<file path="src/rtl/clock_pkg.sv">
// clock_pkg: mode encodings, BCD limits and debounce default shared by time_keeper and its button filters
package clock_pkg;
   typedef enum logic [1:0] {RUN = 2'd0, SET_HOUR = 2'd1, SET_MIN = 2'd2} mode_t;
   localparam logic [7:0] HOUR_MAX = 8'h23;
   localparam logic [7:0] MIN_MAX = 8'h59;
   localparam int DEBOUNCE_DEF = 20;
   // Two-digit BCD increment that wraps to 00 after lim.
   function automatic logic [7:0] bcd_inc(input logic [7:0] v, input logic [7:0] lim);
      return (v == lim) ? 8'h00 : (v[3:0] == 4'd9) ? {v[7:4] + 4'd1, 4'd0} : v + 8'd1;
   endfunction
endpackage

</file>
<file path="src/rtl/btn_debounce.sv">
// btn_debounce: synchronises a raw button, filters it on 1 kHz ticks and pulses once per accepted press
module btn_debounce import clock_pkg::*; #(
   parameter int DEBOUNCE_CNT = DEBOUNCE_DEF
) (
   input  logic clk_50MHz,
   input  logic rst_n,
   input  logic i_tick,
   input  logic i_btn,
   output logic o_press
);
   localparam int CW = $clog2(DEBOUNCE_CNT + 1);
   logic [1:0] r_sync;
   logic r_stable;
   logic r_press;
   logic [CW-1:0] r_cnt;
   logic w_diff;
   logic w_flip;
   assign w_diff = i_tick && (r_sync[1] != r_stable);
   assign w_flip = w_diff && (r_cnt == CW'(DEBOUNCE_CNT - 1));
   always_ff @(posedge clk_50MHz or negedge rst_n)
      if (!rst_n) begin
         r_sync <= '0;
         r_stable <= 1'b0;
         r_cnt <= '0;
         r_press <= 1'b0;
      end else begin
         r_sync <= {r_sync[0], i_btn};
         if (i_tick) r_cnt <= (w_diff && !w_flip) ? r_cnt + 1'b1 : '0;
         if (w_flip) r_stable <= ~r_stable;
         r_press <= w_flip && !r_stable;
      end
   assign o_press = r_press;
endmodule

</file>
<file path="src/rtl/time_keeper.sv">
// time_keeper: BCD 24-hour clock advanced by a synchronised 1 Hz input, set via debounced mode/inc buttons
module time_keeper import clock_pkg::*; #(
   parameter int DEBOUNCE_CNT = DEBOUNCE_DEF
) (
   input  logic       clk_50MHz,
   input  logic       rst_n,
   input  logic       clk_1Hz_in,
   input  logic       clk_1kHz_in,
   input  logic       btn_mode,
   input  logic       btn_inc,
   output logic [7:0] hour_bcd,
   output logic [7:0] min_bcd,
   output logic [7:0] sec_bcd,
   output logic [1:0] mode,
   output logic       sec_tick,
   output logic       blink
);
   logic [2:0] r_hz_sync;
   logic [2:0] r_khz_sync;
   logic [7:0] r_hour;
   logic [7:0] r_min;
   logic [7:0] r_sec;
   logic r_sec_tick;
   logic r_blink;
   mode_t r_mode;
   mode_t w_mode_next;
   logic w_hz_tick;
   logic w_khz_tick;
   logic w_mode_press;
   logic w_inc_press;
   logic w_set_h;
   logic w_set_m;
   logic w_clr_sec;
   logic w_run_tick;
   logic w_blink_d;
   // Two sync flops, third flop only for rising-edge detection.
   always_ff @(posedge clk_50MHz or negedge rst_n)
      if (!rst_n) begin
         r_hz_sync <= '0;
         r_khz_sync <= '0;
      end else begin
         r_hz_sync <= {r_hz_sync[1:0], clk_1Hz_in};
         r_khz_sync <= {r_khz_sync[1:0], clk_1kHz_in};
      end
   assign w_hz_tick = r_hz_sync[1] && !r_hz_sync[2];
   assign w_khz_tick = r_khz_sync[1] && !r_khz_sync[2];
   btn_debounce #(.DEBOUNCE_CNT(DEBOUNCE_CNT)) u_mode (
      .clk_50MHz(clk_50MHz), .rst_n(rst_n), .i_tick(w_khz_tick), .i_btn(btn_mode), .o_press(w_mode_press)
   );
   btn_debounce #(.DEBOUNCE_CNT(DEBOUNCE_CNT)) u_inc (
      .clk_50MHz(clk_50MHz), .rst_n(rst_n), .i_tick(w_khz_tick), .i_btn(btn_inc), .o_press(w_inc_press)
   );
   always_ff @(posedge clk_50MHz or negedge rst_n)
      if (!rst_n) r_mode <= RUN;
      else r_mode <= w_mode_next;
   always_comb
      w_mode_next = !w_mode_press ? r_mode :
                    (r_mode == RUN) ? SET_HOUR :
                    (r_mode == SET_HOUR) ? SET_MIN : RUN;
   // A mode press in the same cycle swallows any inc press.
   always_comb begin
      w_set_h = (r_mode == SET_HOUR) && w_inc_press && !w_mode_press;
      w_set_m = (r_mode == SET_MIN) && w_inc_press && !w_mode_press;
      w_clr_sec = (r_mode == SET_MIN) && w_mode_press;
      w_run_tick = (r_mode == RUN) && w_hz_tick;
      w_blink_d = (w_mode_next != RUN) && r_hz_sync[1];
   end
   always_ff @(posedge clk_50MHz or negedge rst_n)
      if (!rst_n) begin
         r_hour <= '0;
         r_min <= '0;
         r_sec <= '0;
         r_sec_tick <= 1'b0;
         r_blink <= 1'b0;
      end else begin
         r_sec_tick <= w_hz_tick;
         r_blink <= w_blink_d;
         if (w_clr_sec) r_sec <= '0;
         else if (w_run_tick) r_sec <= bcd_inc(r_sec, MIN_MAX);
         if ((w_run_tick && r_sec == MIN_MAX) || w_set_m) r_min <= bcd_inc(r_min, MIN_MAX);
         if ((w_run_tick && r_sec == MIN_MAX && r_min == MIN_MAX) || w_set_h) r_hour <= bcd_inc(r_hour, HOUR_MAX);
      end
   assign hour_bcd = r_hour;
   assign min_bcd = r_min;
   assign sec_bcd = r_sec;
   assign mode = r_mode;
   assign sec_tick = r_sec_tick;
   assign blink = r_blink;
endmodule

</file>
<file path="config.mk">
export PLATFORM = ihp-sg13g2
export DESIGN_NAME = time_keeper
export DESIGN_NICKNAME = d
export VERILOG_FILES = /design/src/rtl/clock_pkg.sv /design/src/rtl/btn_debounce.sv /design/src/rtl/time_keeper.sv
export SDC_FILE = /design/constraint.sdc
export NUM_CORES = 1
export LEC_CHECK = 0
export BUFFER_PORTS_ARGS = -buffer_cell sg13g2_buf_4
export CAP_MARGIN = 20
export CORE_ASPECT_RATIO = 0.6
export CORE_MARGIN = 20
export CORE_UTILIZATION = 30
export DETAILED_ROUTE_END_ITERATION = 12
export PLACE_DENSITY = 0.45
export SKIP_LAST_GASP = 1
export SYNTH_ARGS = -nofsm -noshare
export SYNTH_HDL_FRONTEND = slang
export SYNTH_SLANG_ARGS = --single-unit
</file>
<file path="constraint.sdc">
create_clock -name clk_50MHz -period 1.3 [get_ports clk_50MHz]
set_clock_uncertainty 0.15 [all_clocks]
set_input_delay 0.195 -clock clk_50MHz [delete_from_list [all_inputs] [get_ports clk_50MHz]]
set_output_delay 0.195 -clock clk_50MHz [all_outputs]
set_load 0.05 [all_outputs]
</file>
==> results of run 1 <==
registers in the layout (all words and copies together), names as in the netlist:
signal	flops
hour_bcd	8
min_bcd	8
sec_bcd	8
u_inc.r_cnt	5
u_mode.r_cnt	5
r_hz_sync	3
r_khz_sync	3
mode	2
u_inc.r_sync	2
u_mode.r_sync	2
blink	1
sec_tick	1
u_inc.o_press	1
u_inc.r_stable	1
u_mode.o_press	1
u_mode.r_stable	1
worst register-to-register path: stages, from the launching register on:
cell	delay, ns
dfrbpq_2	0.19
nor2b_2	0.12
and4_1	0.18
nand4_1	0.13
buf_4	0.13
a21oi_2	0.09
mux2_1	0.17
final cells by class:
cell class	instances	share of cell area, %
Timing Repair Buffer	91	16.90
Inverter	15	1.424
Clock inverter	4	0.3797
Clock buffer	12	4.082
Multi-Input combinational cell	176	32.25
Sequential cell	52	44.97
kinds of logic (layout without fill, tap and decap cells):
| kind of cell | after synthesis | in the layout | share of synthesized area, % |
|---|---|---|---|
| flip-flops | 52 | 52 | 56.52 |
| multiplexers | 6 | 6 | 2.456 |
| AO/OA/AOI/OAI | 48 | 48 | 10.50 |
| AND/OR/NAND/NOR | 104 | 104 | 21.74 |
| buffers and inverters | 19 | 122 | 2.979 |
| XOR/XNOR | 18 | 18 | 5.797 |
placed cells by master, fill, tap and decap left out, drive strengths merged, types with 8 or more instances in the layout:
cell type,n
nand3,12
buf,99
nand2b,16
xnor2,12
inv,19
nand2,16
nor2,14
dfrbpq,52
a21oi,16
nand4,8
nor3,10
o21ai,22
metal layers:
| layer | wire [um] | track usage [%] | vias to the layer above | share of wire (%) |
|---|---|---|---|---|
| Metal5 | 0 | 0 | - | 0 |
| Metal4 | 14 | 0 | 0 | 0.17 |
| Metal3 | 4657 | 8.952 | 6 | 56 |
| Metal2 | 3683 | 8.411 | 935 | 44 |
| Metal1 | - | - | 1098 | - |
stage by stage:
step                      setup slack, ns  total power, mW  instance area [sq um]  util, %  hold WS [ns]
after floorplan                  -0.08493            2.823                   4536        -       0.03358
after global placement           -0.01699            3.101                   5322    37.15       0.03409
after detailed placement         0.007026            3.095                   5322    37.15       0.03422
after CTS                        0.003509            4.064                   5643    39.39       0.04276
after global routing             -0.02907            4.189                   5734    40.02       0.04388
final                             0.02458            4.041                   5734    40.02       0.04261
final timing paths:
check	startpoint	to	slack, ns	depth (start not counted)
worst max-delay path	r_hz_sync[1]	hour_bcd[2]	0.02	6
worst min-delay path	r_khz_sync[0]	r_khz_sync[1]	0.04	0
worst max register to register	r_hz_sync[1]	hour_bcd[2]	0.02	6
worst min register to register	r_khz_sync[0]	r_khz_sync[1]	0.04	0
max in group asynchronous	rst_n	min_bcd[2]	0.57	3
min in group asynchronous	rst_n	hour_bcd[0]	0.09	1
where the power goes:
part | internal (mW) | total (mW) | switching (mW)
logic | 0.271 | 0.699 | 0.428
registers | 2.35 | 2.40 | 0.0433
clock network | 0.545 | 0.946 | 0.401
total | 3.17 | 4.04 | 0.873
cells in the mapped netlist (2+ instances only):
library cell / number / share of area, %
a21o_1: 4 / 1.1
a21oi_1: 15 / 3.0
a22oi_1: 4 / 0.96
and2_1: 7 / 1.4
and3_1: 3 / 0.85
and4_1: 3 / 0.97
buf_1: 2 / 0.32
dfrbpq_1: 52 / 57
inv_1: 15 / 1.8
mux2_1: 5 / 2.0
nand2_1: 15 / 2.4
nand2b_1: 15 / 3.0
nand3_1: 12 / 2.4
nand3b_1: 3 / 0.85
nand4_1: 8 / 1.9
nor2_1: 13 / 2.1
nor2b_1: 5 / 1.0
nor2b_2: 2 / 0.56
nor3_1: 10 / 2.0
o21ai_1: 22 / 4.4
or2_1: 2 / 0.40
xnor2_1: 12 / 3.9
xor2_1: 6 / 1.9
timing repair:
| action | 4_1_cts | 5_1_grt |
|---|---|---|
| hold buffers | 4 | 0 |
| setup buffers | 0 | 6 |
| endpoints found under the setup margin | 1 | 15 |
| gates resized for setup | 0 | 10 |
| pin swaps | 2 | 8 |
| hold endpoints to repair | 4 | 0 |
==> impl_metrics.json, run 1 <==
{
  "finalCritPeriodShare_pct": 98.11,
  "clockBufferDepth": 2,
  "wl_um": 8356,
  "drv_cap": 0,
  "drive_gt1_share_pct": 24.29,
  "antenna_found_initial": 0,
  "critPathKind": "flop to flop",
  "htree_levels": 3,
  "ios": 34,
  "hold_violations": 0,
  "crit_chain": "nor2b_2 -> and4_1 -> nand4_1 -> buf_4 -> a21oi_2 -> mux2_1",
  "diodes": 0,
  "crit_path_end_kind": "flop",
  "multi_input_area_sq_mm": 0.001849,
  "cts_tree": "done",
  "viasPerCell": 5.826,
  "status": "finished clean",
  "regArea_sq_mm": 0.002578,
  "drv_fanout": 0,
  "start_util_pct": 31.46,
  "synth-seq-cells": 52,
  "port_buffers": 33,
  "arrival_ns": 1.19,
  "grt_max_degree": 9,
  "rows": 24,
  "setup_viol": 0,
  "fin_cells": 350,
  "cp.required_ns": 1.21,
  "ys.flop_type": "dfrbpq_1",
  "synth_nets": 253,
  "finalSetupTns_ns": 0,
  "rsz0062_at_grt": "yes",
  "core_area_sq_mm": 0.01433,
  "synth_cell_types": 35,
  "path_max_fanout": 8,
  "cts.sinks": 52,
  "ys_seq_area_share_pct": 56.52,
  "yosysWarnings": 1,
  "root_buffer": "buf_8",
  "p_per_area_mw_per_mm2": 704.8,
  "vdd_drop_max_uv": 6825,
  "design.die.area_sq_mm": 0.02675,
  "grt_overflow": 0,
  "die_w_um": 198.2,
  "grt_pass1_vias": 2204,
  "nets": 351,
  "max_slew_margin_pct": 90.14,
  "critPathBufInv": 1,
  "syn_inst": 247,
  "fin_crit_ns": 1.275,
  "path_delay_family": "simple AND/OR/NAND/NOR gates",
  "drcViolationCount": 0,
  "drv_slew": 0,
  "dr.pass1.iters": 4,
  "gp_congestion": 0.4900,
  "grt_pass1_wl_um": 13090,
  "grt_use_total_pct": 4.375,
  "placed_cells": 324,
  "fmax_ghz": 0.7841,
  "synth_area_sq_mm": 0.004507,
  "worstMarginPinSlew_ns": 0.2473,
  "start_kind": "flop",
  "drtAntennaViolNets": 0,
  "cts-buffers-inserted": 9,
  "cp_slowest_stage_delay_ns": 0.19,
  "taps": 0,
  "chipHeight_um": 134.9,
  "clkLatencyLatePin_ns": 0.18,
  "drtIter0Drc": 87,
  "syn_to_final_growth_pct": 27.21,
  "power.leakage_nw": 570.0,
  "vias": 2039,
  "syn_avg_cell_area_sq_um": 18.25,
  "fill_cells": 889,
  "avgRoutedWirePerCell_um": 23.87,
  "crit_slowest_cell": "dfrbpq_2",
  "hpwl_um": 6492,
  "hp-class": "flop to flop",
  "cts.clk_slew.worst_paths_ns": 0.03
}
Note: power is estimated with default switching activity, not from simulation.
==> inputs of run 2 (changes only) <==
--- a/config.mk
+++ b/config.mk
@@ -15,4 +15,5 @@
 export SKIP_LAST_GASP = 1
 export SYNTH_ARGS = -nofsm -noshare
 export SYNTH_HDL_FRONTEND = slang
+export SYNTH_HIERARCHICAL = 1
 export SYNTH_SLANG_ARGS = --single-unit
==> impl_metrics.json, run 2 <==
{
  "arrival_ns": 1.21,
  "viasPerCell": 5.735,
  "grt_max_degree": 9,
  "holdPathEnd": "u_inc/r_sync[1]",
  "yosysWarnings": 5,
  "path_max_fanout": 6,
  "final_common_cell": "buf_1",
  "timing.final.ws_setup_ns": -0.005150,
  "dr.pass1.iters": 4,
  "drtIter0Drc": 73,
  "r2r_start": "min_bcd[0]",
  "startpoint": "min_bcd[0]",
  "taps": 0,
  "nets": 368,
  "hold_violations": 0,
  "crit_chain": "and2_1 -> and4_1 -> nand4_1 -> buf_4 -> a21oi_2 -> mux2_1",
  "yosysMostFrequentCell": "dfrbpq_1",
  "rsz0062_at_grt": "yes",
  "p_per_area_mw_per_mm2": 677.6,
  "drive_gt1_share_pct": 24.04,
  "synth_nets": 265,
  "failed_checks": "setup timing",
  "start_kind": "flop",
  "worstHoldStart": "u_inc/r_sync[0]",
  "root_buffer": "buf_8",
  "synth_cell_types": 29,
  "cts-buffers-inserted": 9,
  "vias": 2099,
  "hpwl_um": 6599,
  "syn_avg_cell_area_sq_um": 17.78,
  "max_slew_margin_pct": 88.71,
  "synth_area_sq_mm": 0.004605,
  "post-place-ws_ns": -0.02637,
  "critPathKind": "flop to flop",
  "grt_pass1_wl_um": 13300,
  "path_delay_family": "simple AND/OR/NAND/NOR gates",
  "critPathBufInv": 1,
  "fmax_ghz": 0.7662,
  "start_util_pct": 31.85,
  "hp-class": "flop to flop",
  "final_cell_mix": "buf_1, dfrbpq_1, buf_4, o21ai_1, inv_1",
  "setup_viol": 2,
  "r2r_end": "hour_bcd[2]",
  "drcViolationCount": 0,
  "drv_cap": 0,
  "grt_pass1_vias": 2225,
  "clockBufferDepth": 2,
  "grt_overflow": 0,
  "reg2reg_slack_ns": -0.005,
  "avgRoutedWirePerCell_um": 23.01,
  "multi_input_area_sq_mm": 0.002007,
  "ff2ff_path_depth": 6,
  "drtAntennaViolNets": 0,
  "die_w_um": 199.9,
  "chipHeight_um": 136.0,
  "ios": 34,
  "power.leakage_nw": 563.2,
  "synth-seq-cells": 52,
  "cp_slowest_stage_delay_ns": 0.18,
  "synthTopCellsByCount": "dfrbpq_1, o21ai_1, nand2b_1, nor2_1, nand2_1",
  "rows": 24,
  "gp_congestion": 0.4750,
  "grt_use_total_pct": 4.347,
  "synth.top_cell.area_share_pct": 55.32,
  "status": "finished with violations",
  "fill_cells": 903,
  "syn_to_final_growth_pct": 28.96,
  "core_area_sq_mm": 0.01446,
  "crit_slowest_cell": "dfrbpq_2",
  "cts.sinks": 52,
  "clkLatencyLatePin_ns": 0.18,
  "htree_levels": 3,
  "ys.flop_type": "dfrbpq_1",
  "drv_slew": 0,
  "diodes": 0,
  "hold_depth": 0,
  "cts.clk_slew.worst_paths_ns": 0.03,
  "timing.hold.ws_ns": 0.04117,
  "syn_inst": 259,
  "antenna_found_initial": 0,
  "regArea_sq_mm": 0.002575,
  "finalSetupTns_ns": -0.008220,
  "drv_fanout": 0,
  "cp.required_ns": 1.21,
  "wl_um": 8420,
  "design.die.area_sq_mm": 0.02719,
  "postLayoutCoreUtil_pct": 41.08,
  "port_buffers": 33,
  "fin_crit_ns": 1.305,
  "ys_top_cells_by_area": "dfrbpq_1, o21ai_1, xor2_1",
  "yosysTopAreaCell": "dfrbpq_1",
  "ys_seq_area_share_pct": 55.32,
  "crit_path_end_kind": "flop",
  "power.total_mw": 4.024,
  "finalCritPeriodShare_pct": 100.4,
  "vdd_drop_max_uv": 6507,
  "worstMarginPinSlew_ns": 0.2831,
  "cts_tree": "done"
}
==> run 2: changes by cell type in the layout (fill, tap and decap cells not counted), sizes merged, moves of 5 or more <==
cell   change
xnor2      -9
nor2       +5
xor2       +7
nor4       +7
nand2      +7
==> run 2: layout make-up <==
type | count | share of cell area, %
repair buffers | 95 | 17.29
flip-flops and latches | 52 | 43.35
inverters | 15 | 1.375
multi-input cells | 189 | 33.79
clock inverters | 4 | 0.3666
clock buffers | 11 | 3.819
==> run 2: per-stage QoR <==
| stage | std cells | instance area, sq um |
|---|---|---|
| after floorplan | 259 | 4654 |
| after global placement | 342 | 5516 |
| after detailed placement | 342 | 5516 |
| after CTS | 365 | 5866 |
| after global routing | 366 | 5939 |
| final | 366 | 5939 |
==> run 2: worst max-delay path by stage <==
stage,endpoint,slack [ns],depth (start not counted)
2_1_floorplan,hour_bcd[2],-0.02,6
3_5_place_dp,min_bcd[5],-0.03,6
4_1_cts,min_bcd[3],-0.02,7
6_report,hour_bcd[2],-0.005,6
5_1_grt,min_bcd[3],-0.09,7
3_3_place_gp,min_bcd[5],-0.01,6
==> run 2: routing by layer <==
metal   track usage [%]  wire [um]
Metal4                0         16
Metal3            8.662       4599
Metal5                0          0
Metal2            8.669       3803
==> run 2: cells by family (layout without fill, tap and decap cells) <==
group	Yosys count	count (layout)	share of synthesized area [%]
buffers and inverters	18	125	2.443
AOI/OAI and AO/OA	47	47	10.12
and+or+nand+nor	122	122	25.49
DFF	52	52	55.32
muxes	4	4	1.576
xor gates and xnor gates	16	16	5.044
==> run 2: repair_timing <==
action | in CTS | in global routing
hold endpoints to repair | 4 | 0
gates resized for setup | 2 | 9
cloned | 0 | 0
hold buffers | 4 | 0
pin swaps | 7 | 6
setup endpoints to repair | 11 | 17
setup buffers | 4 | 1
==> run 2: where the power goes <==
group          total, mW  switching [mW]  internal (mW)
sequential          2.43          0.0708           2.36
clock              0.938           0.401          0.536
combinational      0.657           0.387          0.269
total               4.02           0.859           3.16
==> run 2: worst register-to-register path: stages (launching register included) <==
cell	delay, ns
dfrbpq_2	0.18
and2_1	0.15
and4_1	0.18
nand4_1	0.13
buf_4	0.14
a21oi_2	0.08
mux2_1	0.17
==> inputs of run 3 (changes only) <==
--- a/config.mk
+++ b/config.mk
@@ -9,9 +9,9 @@
 export CAP_MARGIN = 20
 export CORE_ASPECT_RATIO = 0.6
 export CORE_MARGIN = 20
-export CORE_UTILIZATION = 30
+export CORE_UTILIZATION = 49
 export DETAILED_ROUTE_END_ITERATION = 12
-export PLACE_DENSITY = 0.45
+export PLACE_DENSITY = 0.7
 export SKIP_LAST_GASP = 1
 export SYNTH_ARGS = -nofsm -noshare
 export SYNTH_HDL_FRONTEND = slang
==> constraint.sdc (replaced) <==
create_clock -name clk_50MHz -period 1.15 [get_ports clk_50MHz]
set_clock_uncertainty 0.15 [all_clocks]
set_input_delay 0.1725 -clock clk_50MHz [delete_from_list [all_inputs] [get_ports clk_50MHz]]
set_output_delay 0.1725 -clock clk_50MHz [all_outputs]
set_load 0.05 [all_outputs]
==> impl_metrics.json, run 3 (synthesis gave the netlist of run 2 again) <==
{
  "viasPerCell": 5.515,
  "hpwl_um": 6592,
  "fin_area_sq_mm": 0.006058,
  "max_slew_margin_pct": 90.24,
  "placed_cells": 369,
  "chipHeight_um": 115.1,
  "rows": 19,
  "worstMarginPinSlew_ns": 0.2447,
  "start_kind": "flop",
  "hp-class": "flop to flop",
  "root_buffer": "buf_4",
  "nets": 395,
  "diodes": 0,
  "crit_end": "hour_bcd[2]",
  "clockBufferDepth": 2,
  "port_buffers": 33,
  "rsz0062_at_grt": "yes",
  "syn_to_final_growth_pct": 31.56,
  "wl_um": 8224,
  "gp_congestion": 0.4917,
  "crit_path_end_kind": "flop",
  "core_area_sq_mm": 0.008963,
  "die_w_um": 165.2,
  "drv_slew": 0,
  "antenna_found_initial": 0,
  "grt_max_degree": 9,
  "drcViolationCount": 0,
  "finalCritPeriodShare_pct": 123.1,
  "clkLatencyLatePin_ns": 0.24,
  "drive_gt1_share_pct": 23.10,
  "drtAntennaViolNets": 0,
  "cts-buffers-inserted": 9,
  "cp.required_ns": 1.13,
  "status": "finished with violations",
  "failed_checks": "setup timing",
  "timing.final.ws_setup_ns": -0.2652,
  "fin_crit_ns": 1.415,
  "fmax_ghz": 0.7066,
  "path_max_fanout": 7,
  "grt_pass1_wl_um": 13450,
  "fin_cells": 394,
  "drv_cap": 0,
  "avgRoutedWirePerCell_um": 20.87,
  "setup_viol": 20,
  "grt_pass1_vias": 2302,
  "drv_fanout": 0,
  "final_cell_mix": "buf_1, buf_4, dfrbpq_1, o21ai_1",
  "cts.sinks": 52,
  "power.leakage_nw": 217.9,
  "start_util_pct": 51.38,
  "critPathKind": "flop to flop",
  "hold_violations": 0,
  "grt_use_total_pct": 6.405,
  "startpoint": "sec_bcd[1]",
  "design.die.area_sq_mm": 0.01901,
  "placed_area_sq_mm": 0.005735,
  "htree_levels": 3,
  "grt_overflow": 0,
  "dr.pass1.iters": 4,
  "ff2ff_path_depth": 7,
  "vdd_drop_max_uv": 10160,
  "taps": 0,
  "vias": 2173,
  "arrival_ns": 1.39,
  "r2r_end": "hour_bcd[2]",
  "post-place-ws_ns": -0.2784,
  "reg2reg_slack_ns": -0.27,
  "p_per_area_mw_per_mm2": 699.9,
  "cts.clk_slew.worst_paths_ns": 0.05,
  "final_common_cell": "buf_1",
  "ios": 34,
  "cts_tree": "done",
  "drtIter0Drc": 93,
  "r2r_start": "sec_bcd[1]"
}
## run 3: final cells by class
| cell class | count | area [sq um] |
|---|---|---|
| clock buffer | 12 | 152.4 |
| fill | 438 | 2905 |
| inverter | 15 | 83.46 |
| timing repair buffer | 122 | 1208 |
| sequential | 52 | 2578 |
| clock inverter | 4 | 21.77 |
| multi-input combinational | 189 | 2014 |
## run 3: worst min-delay path by stage
stage,startpoint,endpoint,slack (ns),cells after the start
2_1_floorplan,r_hz_sync[0],r_hz_sync[1],0.03,0
3_3_place_gp,r_hz_sync[0],r_hz_sync[1],0.04,0
3_5_place_dp,r_hz_sync[0],r_hz_sync[1],0.04,0
4_1_cts,u_inc/r_sync[0],u_inc/r_sync[1],0.04,0
5_1_grt,u_inc/r_sync[0],u_inc/r_sync[1],0.05,0
6_report,u_inc/r_sync[0],u_inc/r_sync[1],0.04,0
## run 3: through the flow
step / setup TNS [ns] / util [%] / hold slack (ns) / power [mW]
after detailed placement: -3.215 / 63.99 / 0.03504 / 3.535
after CTS: -2.889 / 67.23 / 0.04281 / 4.259
after global placement: -1.965 / 63.99 / 0.03510 / 3.508
final: -3.715 / 67.59 / 0.04249 / 4.240
after floorplan: -1.941 / - / 0.03358 / 3.203
after global routing: -5.290 / 67.59 / 0.04984 / 4.428
## run 3: what timing repair did
action,CTS,global route
pin swaps,9,8
setup buffers,5,3
hold buffers,5,0
endpoints found under the setup margin,21,26
hold endpoints to repair,7,0
resized for setup,4,4
## run 3: layer usage
layer | vias to the layer above | GRT usage (%) | wire, um
Metal5 | - | 0 | 0
Metal4 | 0 | 0 | 105
Metal3 | 21 | 11.90 | 4160
Metal2 | 952 | 13.93 | 3959
Metal1 | 1200 | - | -
## run 3: power breakdown
| part | switching (mW) | total [mW] | internal [mW] |
|---|---|---|---|
| Clock | 0.394 | 0.722 | 0.328 |
| Combinational | 0.464 | 0.781 | 0.317 |
| Sequential | 0.0808 | 2.74 | 2.66 |
## run 3: worst max-delay path: stages (launching register included)
cell      delay, ns
dfrbpq_2       0.19
or2_1          0.13
nor4_2         0.23
buf_1          0.12
nand4_1        0.09
buf_4          0.13
a21oi_2        0.08
mux2_1         0.17
